This design was run with a modified .lib file in place of the original IHP SG13G2 PDK's. Gate delays, capacitances and power were changed (see the excerpt below), so these are not the results of the original IHP SG13G2. The PDK's .lef, .gds and wire RC files are unchanged.

<file path="src/rtl/vadd_pkg.sv">
// Shared constants and FSM encoding for the vadd dispatch controller and its lane helpers.
// Pure declarations; no timing or flow control.
package vadd_pkg;
  localparam int ADDR_W    = 48;
  localparam int DATA_W    = 64;
  localparam int LANE_W    = DATA_W;
  localparam int GUARD_CYC = 8;
  localparam int CNT_W     = 4;

  localparam logic [2:0] ST_IDLE = 3'd0;
  localparam logic [2:0] ST_ARM  = 3'd1;
  localparam logic [2:0] ST_KICK = 3'd2;
  localparam logic [2:0] ST_WAIT = 3'd3;
  localparam logic [2:0] ST_RED  = 3'd4;
  localparam logic [2:0] ST_DONE = 3'd5;

  typedef enum logic [2:0] {
    S_IDLE = ST_IDLE,
    S_ARM  = ST_ARM,
    S_KICK = ST_KICK,
    S_WAIT = ST_WAIT,
    S_RED  = ST_RED,
    S_DONE = ST_DONE
  } state_t;
endpackage

</file>
<file path="src/rtl/vadd_dispatch_if.sv">
// Job request, lane broadcast and lane result signals between the dispatcher and its environment.
// master is the dispatcher's view; slave is the host/lane-array view.
interface vadd_dispatch_if #(
  parameter int NUM_UNITS = 4,
  parameter int TMO_W     = 32
);
  import vadd_pkg::*;

  logic                        start;
  logic [ADDR_W-1:0]           mem_base1;
  logic [ADDR_W-1:0]           mem_base2;
  logic [ADDR_W-1:0]           mem_base3;
  logic [ADDR_W-1:0]           mem_last_offst;
  logic [TMO_W-1:0]            tmo_limit;
  logic                        u_idle;
  logic                        u_start;
  logic [ADDR_W-1:0]           u_base1;
  logic [ADDR_W-1:0]           u_base2;
  logic [ADDR_W-1:0]           u_base3;
  logic [ADDR_W-1:0]           u_last_offst;
  logic [NUM_UNITS*DATA_W-1:0] u_sum;
  logic [NUM_UNITS-1:0]        u_sum_vld;
  logic [NUM_UNITS-1:0]        u_sum_ovrflw;
  logic [NUM_UNITS-1:0]        u_res_ovrflw;
  logic                        busy;
  logic                        done;
  logic [DATA_W-1:0]           total;
  logic                        total_ovrflw;
  logic                        elem_ovrflw;
  logic                        timeout;

  modport master (
    input  start, mem_base1, mem_base2, mem_base3, mem_last_offst, tmo_limit,
    input  u_sum, u_sum_vld, u_sum_ovrflw, u_res_ovrflw,
    output u_idle, u_start, u_base1, u_base2, u_base3, u_last_offst,
    output busy, done, total, total_ovrflw, elem_ovrflw, timeout
  );

  modport slave (
    output start, mem_base1, mem_base2, mem_base3, mem_last_offst, tmo_limit,
    output u_sum, u_sum_vld, u_sum_ovrflw, u_res_ovrflw,
    input  u_idle, u_start, u_base1, u_base2, u_base3, u_last_offst,
    input  busy, done, total, total_ovrflw, elem_ovrflw, timeout
  );
endinterface

</file>
<file path="src/rtl/vadd_lane_settle.sv">
// Per-lane settle filter: captures sum/overflow once sum_vld has been high SETTLE enabled cycles in a row.
// Capture lands on the edge ending the SETTLE-th high cycle; a captured lane holds until clear.
module vadd_lane_settle
  import vadd_pkg::*;
#(
  parameter int SETTLE = 4
) (
  input  logic              clk,
  input  logic              reset,
  input  logic              clear,
  input  logic              enable,
  input  logic              sum_vld,
  input  logic [LANE_W-1:0] sum,
  input  logic              sum_ovrflw,
  output logic [LANE_W-1:0] cap_sum,
  output logic              cap_ovrflw,
  output logic              captured
);
  localparam logic [CNT_W-1:0] SETTLE_C  = CNT_W'(SETTLE);
  localparam logic [CNT_W-1:0] SETTLE_M1 = CNT_W'(SETTLE - 1);

  logic [CNT_W-1:0] cnt;

  always_ff @(posedge clk) begin
    if (reset || clear) begin
      cnt        <= '0;
      cap_sum    <= '0;
      cap_ovrflw <= 1'b0;
      captured   <= 1'b0;
    end else if (enable) begin
      if (!sum_vld)
        cnt <= '0;
      else if (cnt != SETTLE_C)
        cnt <= cnt + CNT_W'(1);
      // The edge that brings the count to SETTLE is the capture edge.
      if (sum_vld && (cnt == SETTLE_M1) && !captured) begin
        cap_sum    <= sum;
        cap_ovrflw <= sum_ovrflw;
        captured   <= 1'b1;
      end
    end
  end
endmodule

</file>
<file path="src/rtl/vadd_dispatch.sv">
// Sequences NUM_UNITS vadd lanes on one job and reduces their settled sums into a 64-bit total.
// start->u_start 2 cycles, last capture->done NUM_UNITS+1 cycles; start is dropped while busy.
module vadd_dispatch
  import vadd_pkg::*;
#(
  parameter int NUM_UNITS = 4,
  parameter int SETTLE    = 4,
  parameter int TMO_W     = 32
) (
  input logic            clk,
  input logic            reset,
  vadd_dispatch_if.master bus
);
  localparam int IDX_W = (NUM_UNITS > 1) ? $clog2(NUM_UNITS) : 1;
  localparam logic [IDX_W-1:0] LAST_IDX = IDX_W'(NUM_UNITS - 1);
  localparam logic [CNT_W-1:0] GUARD_LD = CNT_W'(GUARD_CYC);

  state_t             state_q, state_d;
  logic [CNT_W-1:0]   guard_q;
  logic [TMO_W-1:0]   wd_q;
  logic [IDX_W-1:0]   idx_q;
  logic [NUM_UNITS-1:0] captured;
  logic [NUM_UNITS-1:0] cap_ovf;
  logic [DATA_W-1:0]  cap_sum [NUM_UNITS];
  logic               all_done, wd_expire, lane_en, lane_clr;
  logic [DATA_W:0]    red_sum;

  assign all_done  = &captured;
  assign wd_expire = (bus.tmo_limit != '0) && (wd_q == bus.tmo_limit - TMO_W'(1));
  assign lane_en   = (state_q == S_WAIT) && (guard_q == '0);
  assign lane_clr  = (state_q == S_KICK);
  assign red_sum   = {1'b0, bus.total} + {1'b0, cap_sum[idx_q]};

  for (genvar i = 0; i < NUM_UNITS; i++) begin : g_lane
    vadd_lane_settle #(.SETTLE(SETTLE)) u_settle (
      .clk        (clk),
      .reset      (reset),
      .clear      (lane_clr),
      .enable     (lane_en),
      .sum_vld    (bus.u_sum_vld[i]),
      .sum        (bus.u_sum[i*DATA_W +: DATA_W]),
      .sum_ovrflw (bus.u_sum_ovrflw[i]),
      .cap_sum    (cap_sum[i]),
      .cap_ovrflw (cap_ovf[i]),
      .captured   (captured[i])
    );
  end

  always_ff @(posedge clk) begin
    if (reset) state_q <= S_IDLE;
    else       state_q <= state_d;
  end

  always_comb begin
    state_d = state_q;
    case (state_q)
      S_IDLE: if (bus.start) state_d = S_ARM;
      S_ARM:  state_d = S_KICK;
      S_KICK: state_d = S_WAIT;
      S_WAIT: if (all_done || wd_expire) state_d = S_RED;
      S_RED:  if (idx_q == LAST_IDX) state_d = S_DONE;
      S_DONE: state_d = S_IDLE;
      default: state_d = S_IDLE;
    endcase
  end

  // Lanes stay out of idle through DONE; returning to IDLE resets their datapaths.
  always_comb begin
    bus.u_idle  = (state_q == S_IDLE);
    bus.u_start = (state_q == S_KICK);
    bus.done    = (state_q == S_DONE);
    bus.busy    = !((state_q == S_IDLE) || (state_q == S_DONE));
  end

  always_ff @(posedge clk) begin
    if (reset) begin
      guard_q          <= '0;
      wd_q             <= '0;
      idx_q            <= '0;
      bus.u_base1      <= '0;
      bus.u_base2      <= '0;
      bus.u_base3      <= '0;
      bus.u_last_offst <= '0;
      bus.total        <= '0;
      bus.total_ovrflw <= 1'b0;
      bus.elem_ovrflw  <= 1'b0;
      bus.timeout      <= 1'b0;
    end else begin
      case (state_q)
        S_IDLE: if (bus.start) begin
          bus.u_base1      <= bus.mem_base1;
          bus.u_base2      <= bus.mem_base2;
          bus.u_base3      <= bus.mem_base3;
          bus.u_last_offst <= bus.mem_last_offst;
          bus.total        <= '0;
          bus.total_ovrflw <= 1'b0;
          bus.elem_ovrflw  <= 1'b0;
          bus.timeout      <= 1'b0;
          wd_q             <= '0;
        end
        S_ARM: wd_q <= wd_q + TMO_W'(1);
        S_KICK: begin
          wd_q    <= wd_q + TMO_W'(1);
          guard_q <= GUARD_LD;
          idx_q   <= '0;
        end
        S_WAIT: begin
          wd_q <= wd_q + TMO_W'(1);
          if (guard_q != '0) guard_q <= guard_q - CNT_W'(1);
          if (!all_done && wd_expire) bus.timeout <= 1'b1;
        end
        // Uncaptured lanes were cleared in KICK, so they add zero here.
        S_RED: begin
          bus.total        <= red_sum[DATA_W-1:0];
          bus.total_ovrflw <= bus.total_ovrflw | red_sum[DATA_W] | cap_ovf[idx_q];
          idx_q            <= idx_q + IDX_W'(1);
        end
        default: ;
      endcase
      if (state_q != S_IDLE)
        bus.elem_ovrflw <= bus.elem_ovrflw | (|bus.u_res_ovrflw);
    end
  end
endmodule
</file>
<file path="src/flat_wrapper.sv">
// flat-port wrapper written by rule: the top's interface ports become plain ports
module vadd_dispatch_flat import vadd_pkg::*;
#(
  parameter int NUM_UNITS = 4,
  parameter int SETTLE    = 4,
  parameter int TMO_W     = 32
)
  (clk, reset, bus_start, bus_mem_base1, bus_mem_base2, bus_mem_base3, bus_mem_last_offst, bus_tmo_limit, bus_u_sum, bus_u_sum_vld, bus_u_sum_ovrflw, bus_u_res_ovrflw, bus_u_idle, bus_u_start, bus_u_base1, bus_u_base2, bus_u_base3, bus_u_last_offst, bus_busy, bus_done, bus_total, bus_total_ovrflw, bus_elem_ovrflw, bus_timeout);
  vadd_dispatch_if #(.NUM_UNITS(NUM_UNITS), .TMO_W(TMO_W)) bus_i ();
  input logic clk;
  input logic reset;
  input wire logic [$bits(bus_i.start)-1:0] bus_start;
  input wire logic [$bits(bus_i.mem_base1)-1:0] bus_mem_base1;
  input wire logic [$bits(bus_i.mem_base2)-1:0] bus_mem_base2;
  input wire logic [$bits(bus_i.mem_base3)-1:0] bus_mem_base3;
  input wire logic [$bits(bus_i.mem_last_offst)-1:0] bus_mem_last_offst;
  input wire logic [$bits(bus_i.tmo_limit)-1:0] bus_tmo_limit;
  input wire logic [$bits(bus_i.u_sum)-1:0] bus_u_sum;
  input wire logic [$bits(bus_i.u_sum_vld)-1:0] bus_u_sum_vld;
  input wire logic [$bits(bus_i.u_sum_ovrflw)-1:0] bus_u_sum_ovrflw;
  input wire logic [$bits(bus_i.u_res_ovrflw)-1:0] bus_u_res_ovrflw;
  output wire logic [$bits(bus_i.u_idle)-1:0] bus_u_idle;
  output wire logic [$bits(bus_i.u_start)-1:0] bus_u_start;
  output wire logic [$bits(bus_i.u_base1)-1:0] bus_u_base1;
  output wire logic [$bits(bus_i.u_base2)-1:0] bus_u_base2;
  output wire logic [$bits(bus_i.u_base3)-1:0] bus_u_base3;
  output wire logic [$bits(bus_i.u_last_offst)-1:0] bus_u_last_offst;
  output wire logic [$bits(bus_i.busy)-1:0] bus_busy;
  output wire logic [$bits(bus_i.done)-1:0] bus_done;
  output wire logic [$bits(bus_i.total)-1:0] bus_total;
  output wire logic [$bits(bus_i.total_ovrflw)-1:0] bus_total_ovrflw;
  output wire logic [$bits(bus_i.elem_ovrflw)-1:0] bus_elem_ovrflw;
  output wire logic [$bits(bus_i.timeout)-1:0] bus_timeout;
  assign bus_i.start = bus_start;
  assign bus_i.mem_base1 = bus_mem_base1;
  assign bus_i.mem_base2 = bus_mem_base2;
  assign bus_i.mem_base3 = bus_mem_base3;
  assign bus_i.mem_last_offst = bus_mem_last_offst;
  assign bus_i.tmo_limit = bus_tmo_limit;
  assign bus_i.u_sum = bus_u_sum;
  assign bus_i.u_sum_vld = bus_u_sum_vld;
  assign bus_i.u_sum_ovrflw = bus_u_sum_ovrflw;
  assign bus_i.u_res_ovrflw = bus_u_res_ovrflw;
  assign bus_u_idle = bus_i.u_idle;
  assign bus_u_start = bus_i.u_start;
  assign bus_u_base1 = bus_i.u_base1;
  assign bus_u_base2 = bus_i.u_base2;
  assign bus_u_base3 = bus_i.u_base3;
  assign bus_u_last_offst = bus_i.u_last_offst;
  assign bus_busy = bus_i.busy;
  assign bus_done = bus_i.done;
  assign bus_total = bus_i.total;
  assign bus_total_ovrflw = bus_i.total_ovrflw;
  assign bus_elem_ovrflw = bus_i.elem_ovrflw;
  assign bus_timeout = bus_i.timeout;
  vadd_dispatch #(.NUM_UNITS(NUM_UNITS), .SETTLE(SETTLE), .TMO_W(TMO_W)) u_core (.clk(clk), .reset(reset), .bus(bus_i));
endmodule
</file>
<file path="config.mk">
export PLATFORM = ihp-sg13g2
export DESIGN_NAME = vadd_dispatch_flat
export DESIGN_NICKNAME = d
export VERILOG_FILES = /design/src/rtl/vadd_pkg.sv /design/src/rtl/vadd_dispatch_if.sv /design/src/rtl/vadd_lane_settle.sv /design/src/rtl/vadd_dispatch.sv /design/src/flat_wrapper.sv
export SDC_FILE = /design/constraint.sdc
export NUM_CORES = 1
export LEC_CHECK = 0
export BUFFER_PORTS_ARGS = -buffer_cell sg13g2_buf_4
export CAP_MARGIN = 0
export CORE_MARGIN = 22
export CORE_UTILIZATION = 60
export CTS_BUF_LIST = sg13g2_buf_16
export DETAILED_ROUTE_END_ITERATION = 7
export LIB_FILES = /design/modified/sg13g2_stdcell_typ_1p20V_25C.lib
export PLACE_DENSITY = 0.85
export SLEW_MARGIN = 10
export SYNTH_ARGS = -nofsm -noshare
export SYNTH_HDL_FRONTEND = slang
export SYNTH_SLANG_ARGS = --single-unit
export TNS_END_PERCENT = 30
</file>
<file path="constraint.sdc">
create_clock -name clk -period 8.6 [get_ports clk]
set_input_delay 1.29 -clock clk [delete_from_list [all_inputs] [get_ports clk]]
set_output_delay 1.29 -clock clk [all_outputs]
set_load 0.005 [all_outputs]
</file>
<file path="ihp-sg13g2_excerpts/config.mk">
# From ihp-sg13g2/config.mk (excerpt)
# The design's config.mk overrides what is set with ?=.
export DONT_USE_CELLS += \
sg13g2_lgcp_1 \
sg13g2_sighold \
sg13g2_slgcp_1 \
sg13g2_dfrbp_2
export MIN_ROUTING_LAYER    ?= Metal2
export MAX_ROUTING_LAYER    ?= Metal5
</file>
<file path="ihp-sg13g2_excerpts/tech.lef">
# From ihp-sg13g2/lef/sg13g2_tech.lef (excerpt)
LAYER Metal2
  TYPE ROUTING ;
  DIRECTION VERTICAL ;
  PITCH 0.48 ;
  WIDTH 0.20 ;
END Metal2
LAYER Metal3
  TYPE ROUTING ;
  DIRECTION HORIZONTAL ;
  PITCH 0.42 ;
  WIDTH 0.20 ;
END Metal3
LAYER Metal4
  TYPE ROUTING ;
  DIRECTION VERTICAL ;
  PITCH 0.48 ;
  WIDTH 0.20 ;
END Metal4
LAYER Metal5
  TYPE ROUTING ;
  DIRECTION HORIZONTAL ;
  PITCH 0.42 ;
  WIDTH 0.20 ;
END Metal5
# From ihp-sg13g2/lef/sg13g2_stdcell.lef (excerpt)
SITE CoreSite
  CLASS CORE ;
  SIZE 0.48 BY 3.78 ;
END CoreSite
</file>
<file path="ihp-sg13g2_excerpts/setRC.tcl">
# From ihp-sg13g2/setRC.tcl (excerpt)
# kohm/um and pF/um, for estimates until the routed wires are extracted.
set_layer_rc -layer Metal2 -resistance 2.53519E-03 -capacitance 1.69121E-04
set_layer_rc -layer Metal3 -resistance 1.54329E-03 -capacitance 1.82832E-04
set_layer_rc -layer Metal4 -resistance 6.31424E-04 -capacitance 1.66454E-04
set_layer_rc -layer Metal5 -resistance 6.84051E-04 -capacitance 8.57431E-05
set_wire_rc -signal -resistance 2.07259E-03 -capacitance 1.73072E-04
set_wire_rc -clock -resistance 2.48603E-03 -capacitance 1.44812E-04
</file>
<file path="ihp-sg13g2_excerpts/modified/cells.lib">
/* modified .lib: these are not the original PDK's values */
/* An excerpt, not the whole library; the values are the modified ones that the flow read. It holds,
   for a selection of cell families, the type with the most total area after synthesis. It also
   covers part of the worst setup path after synthesis. Some of that path's arcs have their delay
   table, with only the index points near the path's slews and loads. Where several tables fit an
   arc's edges, the slowest sets its delay; tables that set no delay on this path are left out. The
   other tables are samples, cut to their first index points. Everything else is left out. */
/* /design/modified/sg13g2_stdcell_typ_1p20V_25C.lib (modified) */
library (sg13g2_stdcell_typ_1p20V_25C) {
  delay_model : table_lookup;
  capacitive_load_unit (1,pf);
  leakage_power_unit : "1pW";
  time_unit : "1ns";
  voltage_unit : "1V";
  nom_voltage : 1.2;
  power_lut_template (POWER_7x7ds1) {
    variable_1 : input_transition_time;
    variable_2 : total_output_net_capacitance;
  }
  lu_table_template (TIMING_DELAY_7x7ds1) {
    variable_1 : input_net_transition;
    variable_2 : total_output_net_capacitance;
  }
  power_lut_template (passive_POWER_7x1ds1) {
    variable_1 : input_transition_time;
  }
  cell (sg13g2_a21oi_1) {
    area : 9.072;
    cell_leakage_power : 54.949;
    pin (Y) {
      direction : "output";
      function : "!((A1*A2)+B1)";
      timing () {
        related_pin : "A2";
        timing_sense : negative_unate;
        timing_type : combinational;
        cell_rise (TIMING_DELAY_7x7ds1) {
          index_1 ("0.0186, 0.0966, 0.174");
          index_2 ("0.001, 0.0234");
          values ( \
            "0.0653851, 0.221877", \
            "0.0989182, 0.261368", \
            "0.119162, 0.294496" \
          );
        }
      }
      internal_power () {
        related_pin : "B1";
        rise_power (POWER_7x7ds1) {
          index_1 ("0.0186, 0.0966");
          index_2 ("0.001, 0.0234, 0.039");
          values ( \
            "0.00154335, 0.00185128, 0.00182287", \
            "0.00150244, 0.00168001, 0.00171306" \
          );
        }
      }
    }
    pin (A1) {
      direction : "input";
      capacitance : 0.00355643;
    }
    pin (A2) {
      direction : "input";
      capacitance : 0.0035984;
    }
    pin (B1) {
      direction : "input";
      capacitance : 0.00339638;
    }
  }
  cell (sg13g2_and2_1) {
    area : 9.072;
    cell_leakage_power : 93.5748;
    pin (X) {
      direction : "output";
      function : "(A*B)";
      timing () {
        related_pin : "B";
        timing_sense : positive_unate;
        timing_type : combinational;
        cell_fall (TIMING_DELAY_7x7ds1) {
          index_1 ("0.0186, 0.0966, 0.174, 0.3294");
          index_2 ("0.001, 0.0234");
          values ( \
            "0.0903239, 0.173409", \
            "0.143128, 0.227875", \
            "0.177667, 0.264396", \
            "0.226692, 0.318533" \
          );
        }
      }
    }
    pin (A) {
      direction : "input";
      capacitance : 0.00361044;
    }
    pin (B) {
      direction : "input";
      capacitance : 0.00360129;
    }
  }
  cell (sg13g2_buf_1) {
    area : 7.2576;
    cell_leakage_power : 95.9758;
    pin (X) {
      direction : "output";
      function : "A";
    }
    pin (A) {
      direction : "input";
      capacitance : 0.00219549;
    }
  }
  cell (sg13g2_buf_2) {
    area : 9.072;
    pin (X) {
      direction : "output";
      function : "A";
      timing () {
        related_pin : "A";
        timing_sense : positive_unate;
        timing_type : combinational;
        cell_fall (TIMING_DELAY_7x7ds1) {
          index_1 ("0.0186, 0.0966");
          index_2 ("0.001, 0.0468");
          values ( \
            "0.0775306, 0.155661", \
            "0.123607, 0.203389" \
          );
        }
      }
    }
    pin (A) {
      direction : "input";
      capacitance : 0.00254068;
    }
  }
  cell (sg13g2_dfrbpq_1) {
    area : 48.9888;
    cell_leakage_power : 413.518;
    pin (Q) {
      direction : "output";
      function : "IQ";
      timing () {
        related_pin : "CLK";
        timing_sense : non_unate;
        timing_type : rising_edge;
        cell_rise (TIMING_DELAY_7x7ds1) {
          index_1 ("0.0186, 0.0966, 0.174");
          index_2 ("0.001, 0.0234, 0.039");
          values ( \
            "0.24541, 0.347843, 0.415849", \
            "0.304396, 0.407732, 0.47592", \
            "0.344697, 0.447843, 0.516013" \
          );
        }
      }
    }
    pin (CLK) {
      direction : "input";
      capacitance : 0.00357289;
      internal_power () {
        rise_power (passive_POWER_7x1ds1) {
          index_1 ("0.0186, 0.0966, 0.174");
          values ( \
            "0.0079537, 0.00767556, 0.00769457" \
          );
        }
      }
    }
    pin (D) {
      direction : "input";
      capacitance : 0.00183131;
    }
    pin (RESET_B) {
      direction : "input";
      capacitance : 0.00656179;
    }
    ff (IQ,IQN) {
      clear : "RESET_B'";
      clocked_on : "CLK";
      next_state : "D";
    }
  }
  cell (sg13g2_inv_1) {
    area : 5.4432;
    cell_leakage_power : 31.5016;
    pin (Y) {
      direction : "output";
      function : "!(A)";
      timing () {
        related_pin : "A";
        timing_sense : negative_unate;
        timing_type : combinational;
        cell_rise (TIMING_DELAY_7x7ds1) {
          index_1 ("0.0186, 0.0966");
          index_2 ("0.001, 0.0234");
          values ( \
            "0.0289962, 0.119705", \
            "0.0561651, 0.179604" \
          );
        }
      }
    }
    pin (A) {
      direction : "input";
      capacitance : 0.0028101;
    }
  }
  cell (sg13g2_mux4_1) {
    area : 38.1024;
    cell_leakage_power : 227.838;
    pin (X) {
      direction : "output";
      function : "(A0*(!S0*!S1))+(A1*(S0*!S1))+(A2*(!S0*S1))+(A3*(S0*S1))";
      timing () {
        related_pin : "A0";
        timing_sense : positive_unate;
        timing_type : combinational;
        cell_rise (TIMING_DELAY_7x7ds1) {
          index_1 ("0.0186, 0.0966, 0.174");
          index_2 ("0.001, 0.0234, 0.039");
          values ( \
            "0.155367, 0.245408, 0.29622", \
            "0.192604, 0.282797, 0.333629", \
            "0.223743, 0.315008, 0.365863" \
          );
        }
      }
    }
    pin (A0) {
      direction : "input";
      capacitance : 0.00303282;
    }
    pin (A1) {
      direction : "input";
      capacitance : 0.00300812;
    }
    pin (A2) {
      direction : "input";
      capacitance : 0.00303134;
    }
    pin (A3) {
      direction : "input";
      capacitance : 0.00309866;
    }
    pin (S0) {
      direction : "input";
      capacitance : 0.00899117;
    }
    pin (S1) {
      direction : "input";
      capacitance : 0.00546967;
    }
  }
  cell (sg13g2_nand2_1) {
    area : 7.2576;
    cell_leakage_power : 34.9356;
    pin (Y) {
      direction : "output";
      function : "!(A*B)";
      internal_power () {
        related_pin : "B";
        rise_power (POWER_7x7ds1) {
          index_1 ("0.0186, 0.0966");
          index_2 ("0.001, 0.0234, 0.039");
          values ( \
            "0.0013427, 0.00144426, 0.00142727", \
            "0.0012377, 0.00135056, 0.00135414" \
          );
        }
      }
    }
    pin (A) {
      direction : "input";
      capacitance : 0.00372285;
    }
    pin (B) {
      direction : "input";
      capacitance : 0.00384177;
    }
  }
  cell (sg13g2_nand2b_1) {
    area : 9.072;
    pin (Y) {
      direction : "output";
      function : "!(!A_N*B)";
      timing () {
        related_pin : "B";
        timing_sense : negative_unate;
        timing_type : combinational;
        cell_fall (TIMING_DELAY_7x7ds1) {
          index_1 ("0.0186, 0.0966, 0.174");
          index_2 ("0.001, 0.0234");
          values ( \
            "0.0586759, 0.205384", \
            "0.0948121, 0.260347", \
            "0.11691, 0.308188" \
          );
        }
      }
    }
    pin (A_N) {
      direction : "input";
      capacitance : 0.00289241;
    }
    pin (B) {
      direction : "input";
      capacitance : 0.00390273;
    }
  }
  cell (sg13g2_nor2_1) {
    area : 7.2576;
    cell_leakage_power : 45.6079;
    pin (Y) {
      direction : "output";
      function : "!(A+B)";
      timing () {
        related_pin : "A";
        timing_sense : negative_unate;
        timing_type : combinational;
        cell_fall (TIMING_DELAY_7x7ds1) {
          index_1 ("0.0186, 0.0966, 0.174");
          index_2 ("0.001, 0.0234");
          values ( \
            "0.037469, 0.114223", \
            "0.0766407, 0.183638", \
            "0.0991042, 0.236381" \
          );
        }
      }
    }
    pin (A) {
      direction : "input";
      capacitance : 0.00361841;
    }
    pin (B) {
      direction : "input";
      capacitance : 0.00347368;
    }
  }
  cell (sg13g2_o21ai_1) {
    area : 9.072;
    cell_leakage_power : 68.3856;
    pin (Y) {
      direction : "output";
      function : "!((A1+A2)*B1)";
      timing () {
        related_pin : "B1";
        timing_sense : negative_unate;
        timing_type : combinational;
        when : "(!A1 * A2)";
        cell_fall (TIMING_DELAY_7x7ds1) {
          index_1 ("0.0966, 0.174");
          index_2 ("0.001, 0.0234");
          values ( \
            "0.0805704, 0.258901", \
            "0.0978997, 0.311893" \
          );
        }
      }
    }
    pin (A1) {
      direction : "input";
      capacitance : 0.00330412;
    }
    pin (A2) {
      direction : "input";
      capacitance : 0.00327379;
    }
    pin (B1) {
      direction : "input";
      capacitance : 0.00314544;
    }
  }
  cell (sg13g2_or2_1) {
    area : 9.072;
    cell_leakage_power : 54.0006;
    pin (X) {
      direction : "output";
      function : "(A+B)";
    }
    pin (A) {
      direction : "input";
      capacitance : 0.00333281;
    }
    pin (B) {
      direction : "input";
      capacitance : 0.00310111;
    }
  }
  cell (sg13g2_or3_1) {
    area : 12.7008;
    pin (X) {
      direction : "output";
      function : "(A+B+C)";
      timing () {
        related_pin : "B";
        timing_sense : positive_unate;
        timing_type : combinational;
        cell_fall (TIMING_DELAY_7x7ds1) {
          index_1 ("0.0186, 0.0966, 0.174, 0.3294");
          index_2 ("0.001, 0.0234");
          values ( \
            "0.128107, 0.203094", \
            "0.156272, 0.231527", \
            "0.177169, 0.254006", \
            "0.209146, 0.28931" \
          );
        }
      }
    }
    pin (A) {
      direction : "input";
      capacitance : 0.00350221;
    }
    pin (B) {
      direction : "input";
      capacitance : 0.0034123;
    }
    pin (C) {
      direction : "input";
      capacitance : 0.00324416;
    }
  }
  cell (sg13g2_tiehi) {
    area : 7.2576;
    cell_leakage_power : 36.001;
    pin (L_HI) {
      direction : "output";
      function : "1";
    }
  }
  cell (sg13g2_xnor2_1) {
    area : 14.5152;
    cell_leakage_power : 105.174;
    pin (Y) {
      direction : "output";
      function : "!(A^B)";
      timing () {
        related_pin : "A";
        timing_sense : non_unate;
        timing_type : combinational;
        cell_rise (TIMING_DELAY_7x7ds1) {
          index_1 ("0.0186, 0.0966");
          index_2 ("0.001, 0.0234");
          values ( \
            "0.0739787, 0.253524", \
            "0.111435, 0.297273" \
          );
        }
      }
    }
    pin (A) {
      direction : "input";
      capacitance : 0.00652128;
    }
    pin (B) {
      direction : "input";
      capacitance : 0.00590244;
    }
  }
}
</file>
Results with the modified .lib:
# The excerpt's cells in the synthesized netlist
[synth_cells_by_type]
columns = ["cell", "n", "total_area_um2"]
rows = [
  ["dfrbpq_1", 580, 28413.5],
  ["nand2_1", 1002, 7272.1],
  ["a21oi_1", 562, 5098.5],
  ["buf_1", 377, 2736.1],
  ["mux4_1", 62, 2362.3],
  ["nor2_1", 244, 1770.9],
  ["o21ai_1", 168, 1524.1],
  ["xnor2_1", 81, 1175.7],
  ["inv_1", 61, 332.0],
  ["and2_1", 35, 317.5],
  ["nand2b_1", 31, 281.2],
  ["or2_1", 30, 272.2],
  ["or3_1", 15, 190.5],
  ["buf_2", 12, 108.9],
  ["tiehi", 1, 7.3],
  ["types not in the excerpt (25)", 415, 4985.3],
  ["all cells", 3676, 56848.1],
]

# Slew, load and delay along the worst setup path after synthesis
# Ideal clock, no wire load.
[synth_launch]
path_type = "in2reg"
port_arrival_ns = 1.2900
[synth_path_arcs]
columns = ["cell", "pins", "edge_in_out", "input_transition_ns", "output_load_pF", "arc_delay_ns", "out_arrival_ns"]
rows = [
  ["buf_2", "A to X", "fall to fall", 0.0000, 0.0195, 0.0980, 1.3880],
  ["nor4_2", "A to Y", "fall to rise", 0.0534, 0.0103, 0.2658, 1.6538],
  ["nand2b_2", "B to Y", "rise to fall", 0.2212, 0.0166, 0.1842, 1.8380],
  ["nor3_2", "C to Y", "fall to rise", 0.1439, 0.0095, 0.1782, 2.0162],
  ["nor2b_1", "B_N to Y", "rise to rise", 0.1676, 0.0063, 0.2330, 2.2492],
  ["nor2b_1", "B_N to Y", "rise to rise", 0.1070, 0.0095, 0.2357, 2.4849],
  ["nor2b_1", "B_N to Y", "rise to rise", 0.1439, 0.0068, 0.2276, 2.7125],
  ["nor2b_2", "B_N to Y", "rise to rise", 0.1127, 0.0108, 0.2248, 2.9373],
  ["nand2b_1", "B to Y", "rise to fall", 0.0957, 0.0135, 0.1865, 3.1238],
  ["or3_1", "B to X", "fall to fall", 0.1478, 0.0034, 0.1784, 3.3022],
  ["buf_4", "A to X", "fall to fall", 0.0370, 0.0196, 0.1070, 3.4092],
  ["or3_1", "B to X", "fall to fall", 0.0387, 0.0034, 0.1435, 3.5527],
  ["[2 not listed]", "n/a", "n/a", "n/a", "n/a", "n/a", "n/a"],
  ["buf_2", "A to X", "fall to fall", 0.0950, 0.0200, 0.1557, 3.9306],
  ["or4_1", "D to X", "fall to fall", 0.0572, 0.0025, 0.1593, 4.0900],
  ["buf_2", "A to X", "fall to fall", 0.0406, 0.0163, 0.1168, 4.2067],
  ["and2_1", "B to X", "fall to fall", 0.0488, 0.0032, 0.1191, 4.3258],
  ["o21ai_1", "A1 to Y", "fall to rise", 0.0344, 0.0032, 0.1387, 4.4644],
  ["o21ai_1", "B1 to Y", "rise to fall", 0.1181, 0.0035, 0.1068, 4.5712],
  ["a21oi_1", "A2 to Y", "fall to rise", 0.0812, 0.0036, 0.1109, 4.6821],
  ["nor2_1", "A to Y", "rise to fall", 0.0778, 0.0031, 0.0764, 4.7585],
  ["o21ai_1", "B1 to Y", "fall to rise", 0.0479, 0.0074, 0.0930, 4.8515],
  ["nand4_1", "D to Y", "rise to fall", 0.1739, 0.0072, 0.2764, 5.1279],
  ["and2_1", "B to X", "fall to fall", 0.2230, 0.0072, 0.2175, 5.3454],
  ["a21oi_1", "A1 to Y", "fall to rise", 0.0572, 0.0018, 0.0768, 5.4222],
]
[synth_capture]
arrival_time_ns = 5.4222
t_required_ns = 8.3947
setup_slack_ns = 2.9725

Results with the modified .lib:
==> results.json <==
{
  "status": "finished, violations left",
  "violations": "fanout limit",
  "crit_top_cell": "o21ai_1",
  "root_buffer": "buf_16",
  "worst_hold_path_type": "flip-flop to flip-flop",
  "cts.sinks": 580,
  "wl_per_cell_um": 32.7,
  "critPathLaunchType": "flip-flop",
  "globalRouteTotalUtil_pct": 16.7,
  "report.final.hold_viol_count": 0,
  "seq_area_frac_synth_pct": 50.0,
  "critical_path.max_fanout": 8,
  "final_sum_of_negative_setup_slack_ps": 0,
  "final_global_route_overflow_total": 0,
  "finish.cell_count_without_fillers": 5012,
  "die_area_um2": 124000,
  "most_area_hungry_cell_type_in_the_yosys_netlist": "dfrbpq_1",
  "h-tree-depth": 4,
  "inserted_clock_buffers": 90,
  "max_stage_delay_ps": 570,
  "1st_iter_drt_viols": 1952,
  "area_of_the_multi_input_gates_um2": 25000,
  "area_delta_synth_final_pct": 32.9,
  "drive_above_1_share_pct": 17.3,
  "metal4RoutedLength_um": 7360,
  "post_placement_setup_slack_ps": 2130,
  "fillCellCount": 3710,
  "finalSetupViolCount": 0,
  "layout_common_cells": "1002 x nand2_1, 757 x buf_4, 580 x dfrbpq_1, 580 x tiehi, 562 x a21oi_1",
  "power.static_leakage_nw": 1200,
  "hold_buffers": 0,
  "placementRows": 81,
  "cts.clk_slew.worst_paths_ps": 40,
  "drt-total-wl_um": 164000,
  "vias": 29761,
  "place_inst": 4914,
  "syn_area_cell_um2": 15.5,
  "clk_path_buf_depth": 3,
  "drt-vias-per-instance": 5.94,
  "worst-endpoint-required_ps": 8840,
  "fin_area_um2": 75600,
  "grt_setup_unrepaired": "no",
  "antenna-diode-count": 0,
  "critical_path.cell_chain": "buf_1, buf_1, mux4_1, nor2_2, o21ai_1, o21ai_1, nand4_1, nor3_2, a21oi_2, o21ai_1, a221oi_1, o21ai_1, a21oi_1, o21ai_1, a21oi_1, o21ai_1, nand2_1, o21ai_1, a221oi_1, nor2_2, xnor2_1, mux2_2, a21oi_2",
  "seqCellArea_um2": 28400,
  "postRouteAntennaNets": 0,
  "combinationalPowerShare_pct": 13.5,
  "initial_utilization_pct": 60.3,
  "remaining_drc_errors": 0,
  "antenna_found_initial": 0,
  "seq_power_share_pct": 45.9,
  "timing.fmax_mhz": 152,
  "metal3RoutedLength_um": 83600,
  "core_area_um2": 94200,
  "die_width_um": 352,
  "grt_first_pass_wirelength_um": 234000,
  "clock_power_share_pct": 40.6,
  "post-route-worst-setup-slack_ps": 2010,
  "synthesis.area_um2": 56900,
  "maxSlewViolCount": 0,
  "worst_slew_margin_rel_pct": 51.1,
  "total_of_flip_flops_plus_latches_after_synthesis": 580,
  "postPlaceCellArea_um2": 71100,
  "post-cts-setup-buffers": 0,
  "p_sw_w": 0.00147,
  "critPathArrivalTime_ps": 6830,
  "max_slew.worst_pin.slew_ps": 1230,
  "synthesis.yosys.warnings": 1,
  "period_share_pct": 76.6,
  "tap_cells": 0,
  "io_buffers": 757,
  "final_gp_congestion": 0.646,
  "cts_tree": "built",
  "ys_types": 40,
  "die_h_um": 352,
  "synth_cells": 3676,
  "timing.max_cap.violations": 0,
  "finalCriticalPeriod_ps": 6590,
  "boundaryPins": 758,
  "power.density_nw_per_um2": 80.6,
  "insertion_delay_to_the_later_sink_of_the_worst_skew_pair_ps": 450,
  "timing.setup.critical_path_class": "flip-flop to flip-flop",
  "p_int_w": 0.00462,
  "metal2_length_um": 72600,
  "hpwlAfterDp_um": 133000,
  "drt_pre_antenna_iters": 5,
  "max_rail_drop_vdd_mv": 4.53,
  "clock_skews_ps": 21.9,
  "first_global_vias": 29203,
  "cts_resized": 0,
  "grt_start_max_net_pins": 17,
  "layout_commonest_cell": "nand2_1",
  "netlist.area_leader.share_pct": 50.0,
  "crit_path_top_delay_cell": "buf_1",
  "category_of_the_worst_setup_path_capture_point": "flip-flop",
  "finalNetCount": 5501,
  "post_synth_main_area_contributors": "dfrbpq_1 50%, nand2_1 13%, a21oi_1 9.0%",
  "power.share.switching_pct": 24.1,
  "drv_fanout": 1
}
-- cell families (layout without fill, tap and decap cells) --
kind of cell,Yosys count,count (layout),share of synthesized area (%)
xor+xnor,123,123,3.14
mux,81,81,4.77
simple gates,1581,1581,21.9
flops,580,580,50.0
buf+inv,463,1220,6.08
compound gates,847,847,14.1
other cells,1,580,0.0128
-- through the flow --
step / hold slack, ps / util [%] / power (W)
detailed placement: 472 / 75.5 / 0.00361
CTS: 489 / 80.2 / 0.00605
floorplan: 451 / - / 0.00318
finish: 486 / 80.2 / 0.00609
global route: 506 / 80.2 / 0.00624
global placement: 465 / 75.5 / 0.00359
-- layer usage --
layer / global-route usage, % / up-vias / part of all wire (%)
Metal2: 36.9 / 13788 / 44
Metal5: 0 / - / 0.10
Metal3: 30.2 / 1125 / 51
Metal4: 0.551 / 22 / 4.5
Metal1: - / 14826 / -
-- cell usage after synthesis, drive strengths merged --
cell    instances
o21ai         168
inv            62
nor2          246
buf           401
and3           13
a221oi         15
nand4          25
tiehi           1
nor4           28
nand3b         13
nor3           58
xor2           42
and4            3
nand3          36
a22oi          65
nor2b          37
xnor2          81
or3            15
or4             8
or2            30
a21o           35
mux2           19
nand2b         32
mux4           62
a21oi         564
nand2        1002
dfrbpq        580
and2           35
-- flip-flops by register name, indices dropped and copies added (netlist names) --
signal                             count
u_core.bus.total                      64
u_core.bus.u_base3                    48
u_core.bus.u_base1                    48
u_core.idx_q                           2
u_core.g_lane.u_settle.cnt            16
u_core.bus.elem_ovrflw                 1
u_core.bus.timeout                     1
u_core.state_q                         3
u_core.bus.total_ovrflw                1
u_core.wd_q                           32
u_core.g_lane.u_settle.captured        4
u_core.g_lane.u_settle.cap_ovrflw      4
u_core.bus.u_last_offst               48
u_core.guard_q                         4
u_core.g_lane.u_settle.cap_sum       256
u_core.bus.u_base2                    48
-- worst max-delay path, delay by kind of cell (launching register included) --
family	cells	cell delay, ps
buffers and inverters	2	970
DFF	1	390
xor gates and xnor gates	1	160
AOI/OAI and AO/OA	13	2900
muxes	2	750
and+or+nand+nor	5	1210
-- power by group through the flow --
stage,Clock (W),Combinational (W),Sequential [W]
after floorplan,0,0.000375,0.00281
after global placement,0,0.000771,0.00282
after detailed placement,0,0.000786,0.00282
after CTS,0.00246,0.000800,0.00279
after global routing,0.00256,0.000883,0.00280
final,0.00247,0.000820,0.00280
-- path summary, 6_finish.rpt --
check / startpoint / endpoint / slack [ps] / depth (start not counted)
worst min-delay path: u_core.bus.u_base3[23] / u_core.bus.u_base3[23] / 490 / 2
worst max register to register: u_core.idx_q[0] / u_core.bus.total[63] / 2010 / 23
worst min register to register: u_core.bus.u_base3[23] / u_core.bus.u_base3[23] / 490 / 2
worst max-delay path: u_core.idx_q[0] / u_core.bus.total[63] / 2010 / 23
-- final cells by class --
cell class                 instances  share of cell area [%]
clock buffer                      98                    5.88
timing repair buffer            1060                    17.5
sequential                       580                    37.6
tie                              580                    5.57
multi-input combinational       2632                    33.0
inverter                          62                   0.449
Power figures use the tool's default switching activity.
